`src/rtl/effects_pkg.sv`:
```
// rtl/effects_pkg.sv - shared level constants, ramp state type and target clamp
package effects_pkg;

    localparam int MAX_LEVEL = 8;
    localparam int LEVEL_W   = 4;

    typedef enum logic [1:0] {
        HOLD    = 2'd0,
        RISING  = 2'd1,
        FALLING = 2'd2
    } ramp_state_t;

    // Intensity codes above full effect saturate to full effect.
    function automatic logic [LEVEL_W-1:0] clamp_level(input logic [LEVEL_W-1:0] raw);
        return (raw > LEVEL_W'(MAX_LEVEL)) ? LEVEL_W'(MAX_LEVEL) : raw;
    endfunction

endpackage

```
`src/rtl/level_slew.sv`:
```
// rtl/level_slew.sv - accept-paced step counter and one-step-per-event level slewer
import effects_pkg::*;

module level_slew #(
    parameter int RAMP_DIV = 64
) (
    input  logic               clk,
    input  logic               reset,
    input  logic               accept,
    input  logic [LEVEL_W-1:0] target,
    output logic [LEVEL_W-1:0] level
);

    localparam int CNT_W = (RAMP_DIV > 1) ? $clog2(RAMP_DIV) : 1;
    localparam logic [CNT_W-1:0] CNT_LAST = CNT_W'(RAMP_DIV - 1);

    logic [CNT_W-1:0]   cnt_q, cnt_d;
    logic [LEVEL_W-1:0] level_q, level_d;
    ramp_state_t        ramp_state;
    logic               step;

    // Ramp direction is re-derived every cycle, so a new target redirects the
    // ramp at the very next step event without touching the counter.
    always_comb begin
        ramp_state = HOLD;
        cnt_d      = cnt_q;
        level_d    = level_q;
        step       = accept && (cnt_q == CNT_LAST);

        if (level_q < target) begin
            ramp_state = RISING;
        end else if (level_q > target) begin
            ramp_state = FALLING;
        end

        if (accept) begin
            cnt_d = step ? '0 : cnt_q + 1'b1;
        end

        if (step) begin
            unique case (ramp_state)
                RISING:  level_d = level_q + 1'b1;
                FALLING: level_d = level_q - 1'b1;
                default: level_d = level_q;
            endcase
        end
    end

    // Counter and level registers; both hold whenever nothing is accepted.
    always_ff @(posedge clk or negedge reset) begin
        if (!reset) begin
            cnt_q   <= '0;
            level_q <= '0;
        end else begin
            cnt_q   <= cnt_d;
            level_q <= level_d;
        end
    end

    assign level = level_q;

endmodule

```
`src/rtl/volume_ramp.sv`:
```
// rtl/volume_ramp.sv - one-deep skid-free sample stage scaling audio by (8-level)/8
import effects_pkg::*;

module volume_ramp #(
    parameter int DATA_W   = 12,
    parameter int RAMP_DIV = 64
) (
    input  logic                     clk,
    input  logic                     reset,
    input  logic [LEVEL_W-1:0]       intensity,
    input  logic signed [DATA_W-1:0] in_data,
    input  logic                     in_valid,
    output logic                     in_ready,
    output logic signed [DATA_W-1:0] out_data,
    output logic                     out_valid,
    input  logic                     out_ready,
    output logic [LEVEL_W-1:0]       level
);

    localparam int PROD_W = DATA_W + 4;

    logic                     out_valid_q, out_valid_d;
    logic signed [DATA_W-1:0] out_data_q, out_data_d;
    logic                     accept;
    logic [LEVEL_W-1:0]       target;
    logic [LEVEL_W-1:0]       gain;
    logic signed [PROD_W-1:0] in_ext, gain_ext, prod;

    assign target   = clamp_level(intensity);
    assign in_ready = !out_valid_q || out_ready;
    assign accept   = in_valid && in_ready;

    level_slew #(
        .RAMP_DIV (RAMP_DIV)
    ) u_level_slew (
        .clk    (clk),
        .reset  (reset),
        .accept (accept),
        .target (target),
        .level  (level)
    );

    // Scale by (8-level) in a 4-bit-wider signed product; the arithmetic
    // shift floors, and |result| <= |in_data| so it always fits DATA_W.
    always_comb begin
        gain        = LEVEL_W'(MAX_LEVEL) - level;
        in_ext      = {{4{in_data[DATA_W-1]}}, in_data};
        gain_ext    = $signed({{DATA_W{1'b0}}, gain});
        prod        = in_ext * gain_ext;
        out_valid_d = out_valid_q;
        out_data_d  = out_data_q;
        if (accept) begin
            out_valid_d = 1'b1;
            out_data_d  = DATA_W'(prod >>> 3);
        end else if (out_ready) begin
            out_valid_d = 1'b0;
        end
    end

    // Output register; reset drops any pending sample.
    always_ff @(posedge clk or negedge reset) begin
        if (!reset) begin
            out_valid_q <= 1'b0;
            out_data_q  <= '0;
        end else begin
            out_valid_q <= out_valid_d;
            out_data_q  <= out_data_d;
        end
    end

    assign out_valid = out_valid_q;
    assign out_data  = out_data_q;

endmodule

```
`config.mk`:
```
export PLATFORM = ihp-sg13g2
export DESIGN_NAME = volume_ramp
export DESIGN_NICKNAME = d
export VERILOG_FILES = /design/src/rtl/effects_pkg.sv /design/src/rtl/level_slew.sv /design/src/rtl/volume_ramp.sv
export SDC_FILE = /design/constraint.sdc
export NUM_CORES = 1
export LEC_CHECK = 0
export BUFFER_PORTS_ARGS = -buffer_cell sg13g2_buf_2
export CAP_MARGIN = 20
export CORE_MARGIN = 17
export CORE_UTILIZATION = 35
export DETAILED_ROUTE_END_ITERATION = 7
export GPL_TIMING_DRIVEN = 0
export MAX_ROUTING_LAYER = Metal4
export PLACE_DENSITY = 0.53
export SYNTH_ARGS = -nofsm -noshare
export SYNTH_HDL_FRONTEND = slang
export SYNTH_SLANG_ARGS = --single-unit
```
`constraint.sdc`:
```
create_clock -name clk -period 8.1 [get_ports clk]
set_input_delay 1.62 -clock clk [delete_from_list [all_inputs] [get_ports clk]]
set_output_delay 1.62 -clock clk [all_outputs]
set_load 0.01 [all_outputs]
```
==> key figures, run 1 <==
STA
  – Setup_tns: 0 ns
  – Final period demand of the worst path: 4.00 ns
  – Max Slew Vio Count: 0
  – Max-fanout violation count: 0
  – Peak Freq: 250 MHz
  – Slew HR: 88.1%
  – Worst Tran Pin Value: 0.299 ns
  – Final Hold Viols: 0
  – Max Clock Skew: 0.0113 ns
  – Hold Slack: 0.282 ns
  – Tcrit/Tclk final: 49.4%
  – Final Setup Violations: 0
  – RSZ-0062 raised after global routing: false

Yosys
  – Mapped cell area: 6700 um^2
  – Gate Count Post-Synth: 584
  – Mapped Nets: 604
  – Post-synth cell types: 33
  – Synth warn: 1
  – Flop and latch count out of synthesis: 23
  – Primary FF master, synth: dfrbpq_1
  – Top area cells in the synthesized netlist: dfrbpq_1, xnor2_1, nand2_1, o21ai_1, a21oi_1
  – Most common cell in the synthesized netlist: nand2_1
  – Register area share after synthesis: 16.8%
  – Most instantiated cells after synthesis: nand2_1, o21ai_1, xnor2_1
  – Area share of the largest cell type after synthesis: 16.8%
  – Top cell type by total area after synthesis: dfrbpq_1
  – Syn avg cell area: 11.5 um^2

Detailed routing
  – Drt pass-1 iters: 5
  – DRT Wirelength: 16100 um
  – Starting DRT DRC Count: 228
  – Vias: 4292
  – Vias/cell: 6.50
  – Routed length on Metal3: 7390 um
  – Wl on Metal2: 7880 um
  – Remaining antenna violation count: 0
  – Routed WL per cell: 24.4 um
  – Metal4 routed WL: 850 um
  – DRC violations left: 0

GRT
  – Total GRT Usage: 10.3%
  – First-pass GRT wire length: 26100 um
  – Initial antenna violation count: 0
  – Largest net degree at the start of global routing: 9
  – Vias in the first global route: 4293
  – Aggregate global routing overflow: 0

Min path
  – Source of the worst hold timing path: u_level_slew.cnt_q[3]
  – Worst hold path depth: 1
  – WHS Endpoint: u_level_slew.cnt_q[3]
  – Worst hold path type: reg2reg

Place
  – GP Congestion: 0.580
  – Placed inst area: 7260 um^2
  – PortBufs: 29
  – Cells after DPL: 654
  – Dpl hpwl: 13500 um

Flow run
  – Maxcap violations: 0

Critical path
  – Crit path kind: in2reg
  – Worst R2R Start: u_level_slew.level[1]
  – R2R depth: 20
  – Worst EP arrival: 4.07 ns
  – Worst r2r dst: out_data[11]
  – Worst path required time: 8.17 ns
  – R2R setup slack: 4.91 ns
  – CP Max Fanout: 8
  – Worst Setup End Kind: flop
  – Startpoint types: primary input

CTS
  – CTS tree: built
  – Post-cts hold buffer count: 0
  – Bufs on Longest Clock Path: 2
  – Num CTS Buffers: 5
  – CTS Sinks: 23
  – Post-CTS Setup Bufs: 0
  – CTS HTree Levels: 2
  – CTS clk-pin slew, worst paths: 0.05 ns
  – Clk root buf: buf_4
  – Post-CTS sizing: 0
  – Clk Latency, worst-skew pair: 0.20 ns

Run status
  – Status: finished clean

Floorplan
  – Core footprint: 18700 um^2
  – Standard-cell rows: 36
  – Full die area: 29700 um^2
  – Starting density of the core: 35.7%
  – Boundary Pins: 38
  – Die H: 172 um
  – Die Wd: 172 um
  – Well Taps: 0

Finish
  – N_diodes: 0
  – Layout area overhead: 9.53%
  – Nets: 681
  – Post-route cell area: 7340 um^2
  – Final Non-Filler Cells: 660
  – Share of layout cells above drive strength 1: 8.48%

Pwr
  – Pwr dens: 70.7 nW/um^2
  – Lkg Pwr: 730 nW
  – VDD IR-drop max: 0.654 mV
  – Final Total Pwr: 0.518 mW
[where the power goes]
part / switching (mW) / internal, mW
registers: 0.0149 / 0.209
logic: 0.134 / 0.109
clock network: 0.0275 / 0.0232
total: 0.176 / 0.341
[placed cells by master (no fill, tap or decap), types with 15 or more instances in the layout]
cell type  netlist  final
xnor2_1         46     46
nor2b_1         15     15
buf_1           38     79
nand2_1         79     79
a221oi_1        20     20
nand2b_1        15     15
dfrbpq_1        23     23
buf_2           10     39
and2_1          20     20
a22oi_1         17     17
a21oi_1         36     36
nand3_1         28     28
inv_1           25     26
nor2_1          37     37
nand4_1         24     24
o21ai_1         59     59
[sequential cells by signal, indices dropped and copies added (netlist names)]
name	flops
out_valid	1
u_level_slew.level	4
out_data	12
u_level_slew.cnt_q	6
[metal layers]
layer	track usage [%]	part of all wire, %	up-vias
Metal5	-	0	-
Metal2	18.2	49	1927
Metal1	-	-	2210
Metal4	0.0308	5.3	0
Metal3	12.1	46	155
[worst max-delay path, stage by stage]
cell and delay (ns):
buf_1 0.08, buf_1 0.18, or4_1 0.12, nand4_1 0.19
and2_1 0.14, a221oi_1 0.14, buf_2 0.15, nor4_2 0.05
nor4_2 0.20, a21oi_1 0.11, o21ai_1 0.21, o21ai_1 0.20
a221oi_1 0.16, buf_2 0.14, a22oi_1 0.11, or4_1 0.21
nand4_1 0.04
[per-stage QoR]
stage               utilization (%)  setup WS (ns)
floorplan                         -           4.35
global placement               37.1           3.94
detailed placement             38.7           3.90
CTS                            39.1           4.11
global route                   39.1           3.83
finish                         39.1           4.10
[worst max-delay path by stage]
stage / from / endpoint / slack [ns] / cells after the start
finish: in_data[0] / out_data[11] / 4.10 / 17
floorplan: in_data[0] / out_data[10] / 4.35 / 16
global placement: in_data[0] / out_data[10] / 3.94 / 16
global route: in_data[0] / out_data[10] / 3.83 / 17
CTS: in_data[0] / out_data[10] / 4.11 / 17
detailed placement: in_data[0] / out_data[10] / 3.90 / 17
[kinds of logic (layout without fill, tap and decap cells)]
kind of cell / after synthesis / count (layout) / synth area share [%]
AOI/OAI and AO/OA: 144 / 144 / 22.3
muxes: 11 / 11 / 3.01
DFF: 23 / 23 / 16.8
and+or+nand+nor: 271 / 271 / 36.6
buffers and inverters: 77 / 153 / 8.78
xor gates and xnor gates: 58 / 58 / 12.6
[final cells by class]
class	instances	area (um^2)
timing repair buffer	70	561
inverter	25	136
clock buffer	5	72.6
multi-input combinational	484	4980
fill	1298	11400
sequential	23	1130
buffer	52	452
clock inverter	1	5.44
(Power assumes the default switching activity.)
==> run 2, diff against run 1 <==
- ABC_AREA: default -> 1
- PLACE_DENSITY: 0.53 -> 0.56
- clock period: 8.1 -> 3.2 ns (I/O delays scaled with it)
==> run 2 against run 1 <==
Design area decreased by 27%. Flip-flop and latch count unchanged. Global-route usage decreased by 3.0 points. Non-clock buffer count decreased by 63. Area after synthesis fell by 28%. Critical endpoint is now out_data[10].
==> key figures, run 2 <==
Run status
  – Status: finished clean

CTS
  – CTS clk-pin slew, worst paths: 0.05 ns
  – CTS HTree Levels: 2
  – CTS Sinks: 23
  – Num CTS Buffers: 5
  – Clk root buf: buf_4
  – CTS tree: built
  – Clk Latency, worst-skew pair: 0.19 ns
  – Bufs on Longest Clock Path: 2

GRT
  – Global route hottest layer: Metal2
  – Vias in the first global route: 2707
  – GR Metal3 Demand/Resource: 8.60%
  – Aggregate global routing overflow: 0
  – First-pass GRT wire length: 14500 um
  – Initial antenna violation count: 0
  – Total GRT Usage: 7.24%
  – Largest net degree at the start of global routing: 9
  – Metal4 GRT Util: 0%
  – GR Layer Usage Metal2: 12.7%

Pwr
  – Final Total Pwr: 0.928 mW
  – Part of the power in the clock network: 13.1%
  – VDD IR-drop max: 3.68 mV
  – Switching part of the total: 26.8%
  – Internal Power: 0.679 mW
  – Gate power share: 32.8%
  – Sw power: 0.249 mW
  – Sequential share of power: 54.1%
  – Lkg Pwr: 512 nW
  – Pwr dens: 174 nW/um^2

Critical path
  – CP Max Fanout: 8
  – Worst path required time: 3.28 ns
  – R2R depth: 25
  – Worst EP arrival: 2.93 ns
  – Slowest stage cell, crit path: dfrbpq_1
  – Crit path kind: reg2reg
  – Crit path top cell by count: nand2_2
  – Startpoint types: flop
  – Largest stage delay, worst path: 0.24 ns
  – Worst Setup End Kind: flop

STA
  – Slew HR: 91.0%
  – Max Slew Vio Count: 0
  – Max Clock Skew: 0.00358 ns
  – Setup_tns: 0 ns
  – Max-fanout violation count: 0
  – Final period demand of the worst path: 2.85 ns
  – Tcrit/Tclk final: 89.0%
  – Final Setup Violations: 0
  – RSZ-0062 raised after global routing: false
  – Final Hold Viols: 0
  – Final setup margin: 0.353 ns
  – Peak Freq: 351 MHz
  – Worst Tran Pin Value: 0.227 ns

Place
  – Placed inst area: 5250 um^2
  – PortBufs: 37
  – GP Congestion: 0.575
  – Dpl hpwl: 7530 um
  – Dpl ws: 0.250 ns

Yosys
  – Synth warn: 1
  – Xor-xnor portion of the synthesized cell area: 18.9%
  – Flop and latch count out of synthesis: 23
  – Fraction of the mapped netlist area in simple logic gates: 38.4%
  – Gate Count Post-Synth: 422
  – Post-synthesis mux area share: 0%
  – Mapped Nets: 442
  – Most instantiated cells after synthesis: nand2_1, nor2_1, inv_1
  – Main combinational cell family by area after synthesis: simple AND/OR/NAND/NOR gates
  – Primary FF master, synth: dfrbpq_1
  – Most common cell in the synthesized netlist: nand2_1
  – Syn avg cell area: 11.4 um^2
  – Mapped cell area: 4830 um^2
  – Compound-gate portion of the synthesized area: 10.2%
  – Top area cells in the synthesized netlist: dfrbpq_1, nand2_1, xnor2_1, xor2_1, nor2_1
  – Area share of the largest cell type after synthesis: 23.3%
  – Top cell type by total area after synthesis: dfrbpq_1
  – Post-synth cell types: 28
  – Register area share after synthesis: 23.3%

Finish
  – Share of layout cells above drive strength 1: 15.7%
  – Multi-input logic area: 3260 um^2
  – Nets: 498
  – N_diodes: 0
  – Most common cell after layout, fill and taps aside: nand2_1
  – Largest register FFs: 12
  – Post-route cell area: 5340 um^2
  – Highest-count cells in the layout ignoring fill and taps: nand2_1, nor2_1, inv_1
  – Register Area: 1130 um^2
  – Fill cell count: 887
  – Layout area overhead: 10.5%

Floorplan
  – Starting density of the core: 36.4%
  – Full die area: 22900 um^2
  – Boundary Pins: 38
  – Well Taps: 0
  – Standard-cell rows: 30
  – Core footprint: 13300 um^2
  – Die Wd: 151 um
  – Die H: 151 um

Detailed routing
  – Vias/cell: 5.28
  – Starting DRT DRC Count: 69
  – Drt pass-1 iters: 4
  – DRT Wirelength: 8710 um
  – DRC violations left: 0
  – Vias: 2518
  – Routed WL per cell: 18.3 um
  – Remaining antenna violation count: 0

Min path
  – Worst hold path type: reg2reg
  – Worst hold path depth: 1

Flow run
  – Maxcap violations: 0
==> run 2: cell types whose count changed in the layout (fill, tap and decap cells not counted), sizes merged, moves of 18 or more <==
cell and change:
nand4 -22, nor2 +18, o21ai -41, nand2 +22
a221oi -20, inv +25, buf -63
==> run 2: per-layer routing <==
layer   wire [um]  up-vias
Metal5          0        -
Metal4         17        0
Metal3       3900        6
Metal2       4790     1070
Metal1          -     1442
==> run 2: logic make-up after synthesis <==
logic type | after synthesis
AO/OA/AOI/OAI | 50
XOR/XNOR | 63
buffers and inverters | 60
flip-flops | 23
AND/OR/NAND/NOR | 226
==> run 2: power groups by stage <==
stage | sequential (mW) | clock (mW) | combinational, mW
floorplan | 0.509 | 0 | 0.220
global placement | 0.507 | 0 | 0.297
detailed placement | 0.508 | 0 | 0.307
CTS | 0.504 | 0.124 | 0.308
global route | 0.509 | 0.135 | 0.343
finish | 0.502 | 0.122 | 0.305
==> run 2: what timing repair did <==
item                                    4_1_cts  5_1_grt
hold buffers                                  0        0
endpoints found under the setup margin        0        2
resized for setup                             0        2
setup buffers                                 0        1
==> run 2: layout make-up <==
type	count	share of cell area (%)
multi-input combinational	339	61.1
sequential	23	21.1
timing repair buffer	49	7.96
inverter	50	5.20
buffer	10	3.13
clock buffer	5	1.36
clock inverter	1	0.102
==> run 2: worst max-delay path: cells and delay by family, from the launching register on <==
family	cells	cell delay [ns]
XOR/XNOR	5	0.77
AO/OA/AOI/OAI	2	0.23
buffers and inverters	5	0.50
AND/OR/NAND/NOR	13	1.00
flip-flops	1	0.24
==> run 2: through the flow <==
step           hold slack, ns  std cells  utilization, %
6_report                0.283        477            40.2
5_1_grt                 0.296        477            40.2
4_1_cts                 0.285        476            40.1
3_5_place_dp            0.273        470            39.5
3_3_place_gp            0.267        459            38.9
2_1_floorplan           0.256        422               -
==> run 2: path summary, 6_finish.rpt <==
path	slack, ns	start	end
max in group asynchronous	2.14	reset	out_data[8]
min	0.28	u_level_slew.cnt_q[2]	u_level_slew.cnt_q[2]
max reg2reg	0.35	u_level_slew.level[0]	out_data[10]
max	0.35	u_level_slew.level[0]	out_data[10]
min in group asynchronous	0.76	reset	u_level_slew.cnt_q[0]
min reg2reg	0.28	u_level_slew.cnt_q[2]	u_level_slew.cnt_q[2]
==> run 3, diff against run 2 <==
- PLACE_DENSITY: 0.56 -> default
==> run 3 against run 2 <==
Sequential share of layout area hardly changed. Die area is the same. Critical endpoint unchanged. Via count increased by 2.6%.
==> key figures, run 3 (same netlist as run 2, synthesis figures left out) <==
Floorplan
  – Standard-cell rows: 30
  – Starting density of the core: 36.4%
  – Full die area: 22900 um^2
  – Die Wd: 151 um
  – Die H: 151 um
  – Well Taps: 0
  – Core footprint: 13300 um^2
  – Boundary Pins: 38

Critical path
  – R2R depth: 26
  – Crit path kind: reg2reg
  – Startpoint types: flop
  – Worst path required time: 3.27 ns
  – Worst EP arrival: 2.94 ns
  – CP Max Fanout: 8
  – Worst Setup End Kind: flop

STA
  – Final period demand of the worst path: 2.86 ns
  – Max Clock Skew: 0.00192 ns
  – Max Slew Vio Count: 0
  – Final Hold Viols: 0
  – Slew HR: 90.9%
  – Worst Tran Pin Value: 0.228 ns
  – Tcrit/Tclk final: 89.4%
  – Peak Freq: 350 MHz
  – Max-fanout violation count: 0
  – Setup_tns: 0 ns
  – RSZ-0062 raised after global routing: false
  – Final Setup Violations: 0

Finish
  – Fill cell count: 886
  – N_diodes: 0
  – Most common cell after layout, fill and taps aside: nand2_1
  – Largest register FFs: 12
  – Highest-count cells in the layout ignoring fill and taps: nand2_1, inv_1, nor2_1
  – Multi-input logic area: 3270 um^2
  – Nets: 498
  – Register Area: 1130 um^2
  – Post-route cell area: 5350 um^2
  – Share of layout cells above drive strength 1: 16.4%
  – Final Non-Filler Cells: 477
  – Layout area overhead: 10.7%
  – Final core utilization: 40.2%

GRT
  – Initial antenna violation count: 0
  – Total GRT Usage: 7.10%
  – Vias in the first global route: 2606
  – Largest net degree at the start of global routing: 9
  – Aggregate global routing overflow: 0
  – First-pass GRT wire length: 14200 um

Pwr
  – VDD IR-drop max: 4.13 mV
  – Part of the power in the clock network: 12.8%
  – Switching part of the total: 26.7%
  – Internal Power: 0.680 mW
  – Pwr dens: 174 nW/um^2
  – Gate power share: 33.1%
  – Sequential share of power: 54.2%
  – Lkg Pwr: 511 nW
  – Sw power: 0.247 mW

CTS
  – CTS clk-pin slew, worst paths: 0.04 ns
  – CTS HTree Levels: 2
  – Num CTS Buffers: 5
  – Bufs on Longest Clock Path: 2
  – Clk Latency, worst-skew pair: 0.19 ns
  – Clk root buf: buf_4
  – CTS tree: built
  – CTS Sinks: 23

Min path
  – Worst hold path depth: 1
  – Worst hold path type: reg2reg

Place
  – Placed inst area: 5250 um^2
  – GP Congestion: 0.578
  – Dpl hpwl: 7350 um
  – Cells after DPL: 470
  – PortBufs: 37

Detailed routing
  – DRC violations left: 0
  – Vias/cell: 5.42
  – Starting DRT DRC Count: 110
  – Vias: 2584
  – Drt pass-1 iters: 4
  – Remaining antenna violation count: 0
  – DRT Wirelength: 8630 um
  – Routed WL per cell: 18.1 um

Flow run
  – Maxcap violations: 0

Run status
  – Status: finished clean
-- run 3: cell count changes in the layout (fill, tap and decap cells not counted) --
cell	before	now
buf_2	38	39
nor2_2	8	9
nand2_1	87	86
nor2_1	49	48
nand2_2	14	15
buf_1	16	15
-- run 3: per-layer routing --
layer | GRT usage [%] | share of wire [%] | wire length (um) | vias up
Metal5 | - | 0 | 0 | -
Metal4 | 0 | 1.5 | 131 | 0
Metal3 | 7.93 | 43 | 3690 | 19
Metal2 | 13.1 | 56 | 4810 | 1127
Metal1 | - | - | - | 1438
-- run 3: critical path: stages (launching register included) --
cell and delay, ns:
dfrbpq_1 0.22, buf_16 0.09, buf_2 0.12, nor2_2 0.10
nand2_2 0.08, nand2_2 0.04, nand2_2 0.06, buf_8 0.08
buf_1 0.17, nor2_2 0.10, xor2_1 0.14, xnor2_1 0.14
xor2_1 0.19, xor2_1 0.17, nor2b_1 0.12, a21o_1 0.11
xor2_1 0.13, nand3_1 0.17, nand2_2 0.07, nand2_2 0.05
nand2_2 0.04, inv_2 0.03, o21ai_1 0.11, nand2_1 0.07
nand2_1 0.04, nand3_1 0.06, nand2_1 0.04
-- run 3: area by class of cell --
type	count	share of cell area [%]
Sequential cell	23	21.1
Buffer	10	3.12
Timing Repair Buffer	49	7.98
Clock inverter	1	0.102
Clock buffer	5	1.36
Inverter	50	5.19
Multi-Input combinational cell	339	61.2
-- run 3: repair_timing --
| action | 4_1_cts | 5_1_grt |
|---|---|---|
| hold buffers | 0 | 0 |
| setup buffers | 0 | 1 |
| endpoints found under the setup margin | 0 | 2 |
| gates resized for setup | 0 | 5 |
-- run 3: power groups by stage --
stage          Combinational (mW)  Sequential, mW  Clock, mW
5_1_grt                     0.344           0.507      0.134
2_1_floorplan               0.220           0.509          0
6_report                    0.307           0.502      0.118
3_3_place_gp                0.294           0.506          0
3_5_place_dp                0.306           0.507          0
4_1_cts                     0.308           0.503      0.123
-- run 3: path summary, 6_finish.rpt --
| kind | to | slack [ns] | start |
|---|---|---|---|
| worst max-delay path | out_data[10] | 0.34 | u_level_slew.level[0] |
| worst min-delay path | u_level_slew.cnt_q[0] | 0.28 | u_level_slew.cnt_q[0] |
| worst max register to register | out_data[10] | 0.34 | u_level_slew.level[0] |
| worst min register to register | u_level_slew.cnt_q[0] | 0.28 | u_level_slew.cnt_q[0] |
| max in group asynchronous | u_level_slew.cnt_q[3] | 2.10 | reset |
| min in group asynchronous | out_data[9] | 0.80 | reset |
-- run 3: per-stage QoR --
stage | power (mW) | setup slack [ns] | hold slack [ns]
finish | 0.928 | 0.339 | 0.281
global route | 0.984 | 0.0296 | 0.296
CTS | 0.933 | 0.215 | 0.284
detailed placement | 0.813 | 0.242 | 0.270
global placement | 0.801 | 0.559 | 0.267
floorplan | 0.729 | 0.813 | 0.256
